--- config.mk ---
export PLATFORM = asap7
export DESIGN_NAME = inst_encoder
export DESIGN_NICKNAME = d
export VERILOG_FILES = /design/src/rtl/inst_encoder.sv
export SDC_FILE = /design/constraint.sdc
export NUM_CORES = 1
export LEC_CHECK = 0
export BUFFER_PORTS_ARGS = -buffer_cell BUFx4_ASAP7_75t_R
export CORE_MARGIN = 1.2
export CORE_UTILIZATION = 40
export CORNER = TC
export CTS_BUF_LIST = BUFx2_ASAP7_75t_R BUFx4_ASAP7_75t_R BUFx8_ASAP7_75t_R
export DETAILED_ROUTE_END_ITERATION = 7
export GPL_TIMING_DRIVEN = 0
export SLEW_MARGIN = 20
export SYNTH_ARGS = -nofsm -noshare
export SYNTH_HDL_FRONTEND = slang
export SYNTH_SLANG_ARGS = --single-unit
--- constraint.sdc ---
# times in ps, capacitances in fF
create_clock -name i_clk -period 390 [get_ports i_clk]
set_input_delay 78 -clock i_clk [delete_from_list [all_inputs] [get_ports i_clk]]
set_output_delay 78 -clock i_clk [all_outputs]
set_load 0.5 [all_outputs]
--- src/rtl/inst_encoder.sv ---
// -----------------------------------------------------------------------------
// inst_encoder
//   Buffered RV32I instruction encoder. Accepts a set of instruction fields
//   over a valid/ready handshake, packs them into a 32-bit instruction word,
//   flags immediates that cannot be represented in the chosen format, and
//   presents the result through a 2-entry output FIFO.
//
// Parameters
//   CNT_W     width of the output-handshake counter
//
// Ports
//   i_clk     clock, rising edge
//   i_rst_n   asynchronous reset, active low
//   i_valid   input field set valid
//   o_ready   encoder can accept a field set (FIFO not full)
//   i_fmt     0=R 1=I 2=S 3=B 4=U 5=J, 6/7 illegal
//   i_opcode  opcode, copied into bits [6:0]
//   i_funct3  funct3 (R/I/S/B)
//   i_funct7  funct7 (R)
//   i_rd      destination register
//   i_rs1     source register 1
//   i_rs2     source register 2
//   i_imm     signed byte immediate (U: full value, imm[31:12] used)
//   o_valid   FIFO head holds an encoded word
//   i_ready   consumer takes the head word when high with o_valid
//   o_inst    encoded word at FIFO head
//   o_err     head word failed the immediate legality check
//   o_count   number of output handshakes, wraps modulo 2^CNT_W
// -----------------------------------------------------------------------------
module inst_encoder #(
    parameter int CNT_W = 16
) (
    input  logic             i_clk,
    input  logic             i_rst_n,
    input  logic             i_valid,
    output logic             o_ready,
    input  logic [2:0]       i_fmt,
    input  logic [6:0]       i_opcode,
    input  logic [2:0]       i_funct3,
    input  logic [6:0]       i_funct7,
    input  logic [4:0]       i_rd,
    input  logic [4:0]       i_rs1,
    input  logic [4:0]       i_rs2,
    input  logic [31:0]      i_imm,
    output logic             o_valid,
    input  logic             i_ready,
    output logic [31:0]      o_inst,
    output logic             o_err,
    output logic [CNT_W-1:0] o_count
);

    localparam logic [2:0] FMT_R = 3'd0;
    localparam logic [2:0] FMT_I = 3'd1;
    localparam logic [2:0] FMT_S = 3'd2;
    localparam logic [2:0] FMT_B = 3'd3;
    localparam logic [2:0] FMT_U = 3'd4;
    localparam logic [2:0] FMT_J = 3'd5;

    // The control state encoding doubles as the FIFO occupancy count.
    typedef enum logic [1:0] {
        S_EMPTY = 2'd0,
        S_ONE   = 2'd1,
        S_FULL  = 2'd2
    } state_e;

    // -------------------------------------------------------------------------
    // Combinational encoder
    // -------------------------------------------------------------------------
    logic [31:0] enc_inst;
    logic        enc_err;

    // Sign-extension checks: every bit above the field's sign bit must match it.
    logic sx12_ok;   // fits imm[11:0]
    logic sx13_ok;   // fits imm[12:0]
    logic sx21_ok;   // fits imm[20:0]

    assign sx12_ok = (i_imm[31:11] == {21{i_imm[11]}});
    assign sx13_ok = (i_imm[31:12] == {20{i_imm[12]}});
    assign sx21_ok = (i_imm[31:20] == {12{i_imm[20]}});

    always_comb begin
        enc_inst = 32'h0000_0000;
        enc_err  = 1'b0;
        unique case (i_fmt)
            FMT_R: begin
                enc_inst = {i_funct7, i_rs2, i_rs1, i_funct3, i_rd, i_opcode};
            end
            FMT_I: begin
                enc_inst = {i_imm[11:0], i_rs1, i_funct3, i_rd, i_opcode};
                enc_err  = ~sx12_ok;
            end
            FMT_S: begin
                enc_inst = {i_imm[11:5], i_rs2, i_rs1, i_funct3, i_imm[4:0], i_opcode};
                enc_err  = ~sx12_ok;
            end
            FMT_B: begin
                enc_inst = {i_imm[12], i_imm[10:5], i_rs2, i_rs1, i_funct3,
                            i_imm[4:1], i_imm[11], i_opcode};
                // Branch offsets are halfword aligned; bit 0 is not encodable.
                enc_err  = ~sx13_ok | i_imm[0];
            end
            FMT_U: begin
                enc_inst = {i_imm[31:12], i_rd, i_opcode};
                // The low 12 bits are dropped, so any set bit would be lost.
                enc_err  = (i_imm[11:0] != 12'h000);
            end
            FMT_J: begin
                enc_inst = {i_imm[20], i_imm[10:1], i_imm[11], i_imm[19:12],
                            i_rd, i_opcode};
                enc_err  = ~sx21_ok | i_imm[0];
            end
            default: begin
                // Illegal format: emit an all-zero word and flag it.
                enc_inst = 32'h0000_0000;
                enc_err  = 1'b1;
            end
        endcase
    end

    // -------------------------------------------------------------------------
    // FIFO control FSM
    // -------------------------------------------------------------------------
    state_e state_q, state_d;
    logic   ready;
    logic   valid;
    logic   push;
    logic   pop;

    // Ready depends only on the registered state, so there is never a
    // combinational path from i_ready to o_ready. At FULL the input is
    // refused even if the head is popped in the same cycle.
    assign push = i_valid & ready;
    assign pop  = valid & i_ready;

    // State register
    always_ff @(posedge i_clk or negedge i_rst_n) begin
        if (!i_rst_n) begin
            state_q <= S_EMPTY;
        end else begin
            state_q <= state_d;
        end
    end

    // Next-state logic
    always_comb begin
        state_d = state_q;
        case (state_q)
            S_EMPTY: begin
                if (push) state_d = S_ONE;
            end
            S_ONE: begin
                if (push && !pop)      state_d = S_FULL;
                else if (!push && pop) state_d = S_EMPTY;
                else                   state_d = S_ONE;
            end
            S_FULL: begin
                if (pop) state_d = S_ONE;
            end
            default: state_d = S_EMPTY;
        endcase
    end

    // Output logic
    always_comb begin
        ready = 1'b0;
        valid = 1'b0;
        case (state_q)
            S_EMPTY: begin
                ready = 1'b1;
                valid = 1'b0;
            end
            S_ONE: begin
                ready = 1'b1;
                valid = 1'b1;
            end
            S_FULL: begin
                ready = 1'b0;
                valid = 1'b1;
            end
            default: begin
                ready = 1'b0;
                valid = 1'b0;
            end
        endcase
    end

    assign o_ready = ready;
    assign o_valid = valid;

    // -------------------------------------------------------------------------
    // Storage and pointers
    // -------------------------------------------------------------------------
    logic [1:0][31:0] mem_q;
    logic [1:0]       err_q;
    logic             wr_ptr_q, wr_ptr_d;
    logic             rd_ptr_q, rd_ptr_d;

    assign wr_ptr_d = push ? ~wr_ptr_q : wr_ptr_q;
    assign rd_ptr_d = pop  ? ~rd_ptr_q : rd_ptr_q;

    always_ff @(posedge i_clk or negedge i_rst_n) begin
        if (!i_rst_n) begin
            mem_q    <= '0;
            err_q    <= '0;
            wr_ptr_q <= 1'b0;
            rd_ptr_q <= 1'b0;
        end else begin
            if (push) begin
                mem_q[wr_ptr_q] <= enc_inst;
                err_q[wr_ptr_q] <= enc_err;
            end
            wr_ptr_q <= wr_ptr_d;
            rd_ptr_q <= rd_ptr_d;
        end
    end

    // Head entry comes straight from registered storage; it cannot change
    // while stalled because only the tail slot is written and the read
    // pointer only moves on a pop.
    assign o_inst = mem_q[rd_ptr_q];
    assign o_err  = err_q[rd_ptr_q];

    // -------------------------------------------------------------------------
    // Output handshake counter
    // -------------------------------------------------------------------------
    logic [CNT_W-1:0] cnt_q, cnt_d;

    assign cnt_d = pop ? cnt_q + {{(CNT_W-1){1'b0}}, 1'b1} : cnt_q;

    always_ff @(posedge i_clk or negedge i_rst_n) begin
        if (!i_rst_n) begin
            cnt_q <= '0;
        end else begin
            cnt_q <= cnt_d;
        end
    end

    assign o_count = cnt_q;

endmodule

==> metrics, run 1 <==
Critical Path Sink Type=output port; Post-Synthesis Cells=546; dpl ws=35.6 ps; count of input and output buffers=120; CP most frequent cell=BUFx2; CP Buf/Inv Count=3; DP Cell Count=849; Worst EP required=312 ps; Cell Chain, Critical Path=BUFx2 > BUFx2 > OA21x2 > BUFx4; Filler cells=982; final worst slack=28.8 ps; Num CTS Buffers=9; Max VDD drop=2.86 mV; power per cell area=14700 nW/um^2; core area=179 um^2; M4 routed WL=188 um; gr ovfl total=0; clock slew at reported path FFs=24 ps; initial drt markers=95; Slew HR=0.326; Antenna Nets Post-Route=0; CTS max path bufs=2; CTS tree=done; Data arrival, critical path=283 ps; Sequential Area=32.6 um^2; GRT Overall Usage=0.0845; Setup TNS Final=0 ps; synthesized flop and latch total=86; post-CTS setup buffers=0; utilization after layout=0.527; total power=1.39 mW; Static Leakage=64.8 nW; library cells used by synthesis=27; CP top delay family=buffers and inverters; Area Overhead vs Synth=27.3%; Remaining DRCs=0; Mean Syn Cell Area=0.136 um^2; via count=5660; placement-stage cell area=93.1 um^2; CTS root buf=BUFx4; final hold violation count=0; Worst Hold Class=in2reg; type of the worst setup path=reg2out; Final min period=361 ps; Die ar.=257 um^2; Starting Density=0.414; slew at the pin closest to its max-slew limit=216 ps; largest net degree at the start of global routing=87; highest net fanout along the worst path=10; pins over their slew limit=0; final setup vio count=0; Die W=16.0 um; Sink Count=86; outcome=completed; DRT Wirelength=1.78 mm; M2 Wirelength=698 um; worst hold margin=46.0 ps; cts hold-fix bufs=0; DR vias/cell=6.55; die extent in y=16.0 um; cell area after layout=94.6 um^2; htree depth=3; DP HPWL=1.40 mm; layout net count=833; critical path's slowest cell=DFFASRHQNx1; # IOs=122; period utilization=0.926; RSZ-0062 raised after global routing=no; DRT Pass-1 Iters=4; Max Clk Rate=2770 MHz; delay of the slowest cell on the worst path=70 ps; YS warnings=1; post_cts resized=0; vias in the first global route=5360; first-pass GRT wire length=2.81 mm; num rows=49; commonest non-fill, non-tap cells in the layout=BUFx4 (129), DFFASRHQNx1 (86), TIEHIx1 (86), NAND2x1 (84), OA21x2 (82); commonest non-fill, non-tap cell in the layout=BUFx4; post-synthesis sequential area ratio=0.439; clock skew=3.86 ps; routability cong.=0.550; synthesized area=74.3 um^2; M3 WL post-DR=843 um; n_diodes=0; maxcap violations=0; routed wire length per instance=2.05 um; fin cells=864; layout cell share with drive strength beyond 1=0.390; Multi-input gate area=36.5 um^2; Setup crit start kind=flip-flop; Skew-Pair Late Insertion Delay=63 ps
==> cells in the mapped netlist <==
cell | n | share of area
AO21x1 | 40 | 0.047
NAND2x1 | 84 | 0.099
NOR2x1 | 5 | 0.0059
OR2x2 | 3 | 0.0035
AO32x1 | 5 | 0.0079
INVx1 | 66 | 0.039
OR3x1 | 12 | 0.014
OA21x2 | 82 | 0.11
XNOR2x2 | 14 | 0.030
AND5x1 | 2 | 0.0031
AND2x2 | 31 | 0.037
OR4x1 | 14 | 0.019
XNOR2x1 | 3 | 0.0071
AO221x1 | 2 | 0.0039
NAND3x1 | 1 | 0.0022
BUFx2 | 31 | 0.030
OR5x1 | 2 | 0.0031
TIEHIx1 | 1 | 0.00059
AO22x1 | 20 | 0.035
AND4x1 | 4 | 0.0055
XOR2x2 | 1 | 0.0022
AOI21x1 | 6 | 0.0094
AND3x1 | 20 | 0.024
AOI22x1 | 6 | 0.012
OAI21x1 | 3 | 0.0047
DFFASRHQNx1 | 86 | 0.44
OA211x2 | 2 | 0.0031
==> layer usage <==
| metal | GRT usage | vias to the layer above | share of wire |
|---|---|---|---|
| M4 | 0.0327 | 46 | 0.11 |
| M2 | 0.190 | 3125 | 0.39 |
| M7 | 0 | - | 0 |
| M3 | 0.167 | 317 | 0.47 |
| M1 | - | 2172 | - |
| M5 | 0.0235 | 0 | 0.025 |
| M6 | 0 | 0 | 0 |
==> where the power goes <==
part           internal (mW)  total (mW)  switching [mW]
logic                  0.436       0.724           0.289
registers              0.435       0.525          0.0903
clock network         0.0612       0.144          0.0829
total                  0.932        1.39           0.462
==> layout make-up <==
| cell class | count | area share |
|---|---|---|
| multi-input cells | 362 | 0.386 |
| flip-flops and latches | 86 | 0.345 |
| repair buffers | 120 | 0.130 |
| tie cells | 86 | 0.0398 |
| inverters | 66 | 0.0305 |
| well taps | 98 | 0.0302 |
| plain buffers | 31 | 0.0239 |
| clock buffers | 14 | 0.0146 |
| clock inverters | 1 | 0.000771 |
==> cell families after synthesis <==
logic type / Yosys count / synth area share
AO/OA/AOI/OAI: 166 / 0.236
XOR/XNOR: 18 / 0.0395
buffers and inverters: 97 / 0.0693
flip-flops: 86 / 0.439
other: 1 / 0.000589
AND/OR/NAND/NOR: 178 / 0.216
==> worst register-to-register path, stage by stage (launching register included) <==
cell         delay (ps)
DFFASRHQNx1          87
XNOR2x1              36
OR5x1                64
OR2x2                36
OR4x1                53
OR4x1                48
XNOR2x1              14
==> registers in the layout (all words and copies together), names as in the netlist <==
signal / count
err_q: 2
wr_ptr_q: 1
rd_ptr_q: 1
mem_q: 64
state_q: 2
o_count: 16
==> path summary, 6_finish.rpt <==
check                                        startpoint                 endpoint  slack, ps  cells after the start
worst max-delay path               rd_ptr_q$_DFFE_PN0P_               o_inst[29]         29                      4
worst min-delay path                           i_imm[9]    mem_q[29]$_DFFE_PN0P_         46                      3
worst max register to register   state_q[1]$_DFFE_PN0P_  o_count[15]$_DFFE_PN0P_         38                      6
worst min register to register  o_count[15]$_DFFE_PN0P_  o_count[15]$_DFFE_PN0P_         65                      2
max in group asynchronous                       i_rst_n     mem_q[8]$_DFFE_PN0P_        285                      1
min in group asynchronous                       i_rst_n   o_count[9]$_DFFE_PN0P_         50                      1
(Power assumes the default switching activity.)
==> run 2: changes to the inputs <==
- CORE_ASPECT_RATIO: not set -> 0.5
==> run 2 against run 1 <==
Effect of this change:
- worst setup slack lost 6.3 ps
- non-clock buffer count grew 2
- total power grew 1.1%
- register-to-register slack lost 4 ps
- sequential share of layout area shrank 0.12 points
- combinational power is essentially flat
- via count grew 0.58%
- flip-flop and latch count is the same
- count of clock-buffer cells in the layout shrank 1
- routed wire length grew 1.1%
==> metrics, run 2 (same netlist as run 1, synthesis figures left out) <==
FF-to-FF Start=state_q[1]$_DFFE_PN0P_; CP top delay family=buffers and inverters; htree depth=3; first-pass GRT wire length=2.77 mm; CTS root buf=BUFx4; Antenna Nets Post-Route=0; Max VDD drop=4.02 mV; Die ar.=261 um^2; R2R setup slack=34 ps; DP HPWL=1.38 mm; Skew-Pair Late Insertion Delay=64 ps; gr ovfl total=0; most flop-heavy register=mem_q; count of input and output buffers=120; via count=5693; RR Endpoint=o_count[15]$_DFFE_PN0P_; DRT Wirelength=1.80 mm; core area=182 um^2; post-CTS setup buffers=0; num rows=35; Final min period=368 ps; vias in the first global route=5309; Die W=21.7 um; period utilization=0.942; Static Leakage=66.6 nW; Worst R2R Path Depth=6; Num CTS Buffers=9; die extent in y=12.0 um; commonest non-fill, non-tap cells in the layout=BUFx4 (129), DFFASRHQNx1 (86), TIEHIx1 (86), NAND2x1 (84), OA21x2 (82); Area Overhead vs Synth=27.7%; Slew HR=0.742; cts hold-fix bufs=0; Starting Density=0.409; CTS tree=done; max reg flops=64; final setup vio count=0; Worst EP required=312 ps; clock skew=3.39 ps; RSZ-0062 raised after global routing=no; largest net degree at the start of global routing=87; worst hold margin=6.68 ps; Critical Path Sink Type=output port; DR vias/cell=6.79; # IOs=122; Max Clk Rate=2720 MHz; Worst Hold Class=in2async; Setup TNS Final=0 ps; commonest non-fill, non-tap cell in the layout=BUFx4; CTS max path bufs=2; layout net count=835; Setup crit start kind=flip-flop; power per cell area=14900 nW/um^2; final hold violation count=0; highest net fanout along the worst path=10; DRT Pass-1 Iters=3; initial drt markers=114; n_diodes=0; Remaining DRCs=0; Sink Count=86; CP Buf/Inv Count=3; routed wire length per instance=2.14 um; CP most frequent cell=BUFx2; layout cell share with drive strength beyond 1=0.393; GRT Overall Usage=0.0828; slew at the pin closest to its max-slew limit=82.6 ps; clock slew at reported path FFs=24 ps; delay of the slowest cell on the worst path=76 ps; outcome=completed; critical path's slowest cell=DFFASRHQNx1; type of the worst setup path=reg2out; maxcap violations=0; routability cong.=0.552; Data arrival, critical path=290 ps; post_cts resized=0; Cell Chain, Critical Path=BUFx2 > BUFx2 > OA21x2 > BUFx4; pins over their slew limit=0
==> run 2: worst max-delay path by stage <==
stage                                      start                       to  slack, ps  depth (start not counted)
after floorplan           state_q[1]$_DFFE_PN0P_  o_count[15]$_DFFE_PN0P_         55                          6
after global placement    state_q[1]$_DFFE_PN0P_  o_count[15]$_DFFE_PN0P_         36                          6
after detailed placement  state_q[1]$_DFFE_PN0P_  o_count[15]$_DFFE_PN0P_         35                          6
after CTS                   rd_ptr_q$_DFFE_PN0P_                o_inst[7]         20                          4
after global routing        rd_ptr_q$_DFFE_PN0P_                o_inst[7]         10                          4
final                       rd_ptr_q$_DFFE_PN0P_               o_inst[19]         22                          4
==> run 2: layer usage <==
layer	routed length (um)	GRT usage	vias up
M3	795	0.146	316
M5	58	0.0204	0
M2	763	0.205	3125
M6	0	0	0
M4	178	0.0369	75
M7	0	0	-
M1	-	-	2177
==> run 2: power by group <==
group | total [mW] | switching, mW | internal [mW]
logic | 0.725 | 0.287 | 0.438
clock network | 0.159 | 0.0870 | 0.0721
registers | 0.525 | 0.0899 | 0.435
total | 1.41 | 0.464 | 0.945
==> run 2: layout make-up <==
| type | count | area (um^2) |
|---|---|---|
| Fill cell | 1089 | 86.8 |
| Tap cell | 70 | 2.04 |
| Clock buffer | 13 | 1.52 |
| Multi-Input combinational cell | 362 | 36.5 |
| Tie cell | 86 | 3.76 |
| Inverter | 66 | 2.89 |
| Buffer | 31 | 2.26 |
| Sequential cell | 86 | 32.6 |
| Clock inverter | 3 | 0.204 |
| Timing Repair Buffer | 122 | 13.1 |
==> run 2: metrics by stage <==
step | total power, mW | setup WS [ps] | instances | area, um^2 | util
floorplan | 1.01 | 54.5 | 631 | 78.0 | -
global placement | 1.26 | 35.9 | 821 | 92.3 | 0.508
detailed placement | 1.26 | 34.7 | 821 | 92.3 | 0.508
CTS | 1.42 | 20.2 | 837 | 94.0 | 0.517
global route | 1.47 | 10.2 | 839 | 94.9 | 0.522
finish | 1.41 | 22.5 | 839 | 94.9 | 0.522
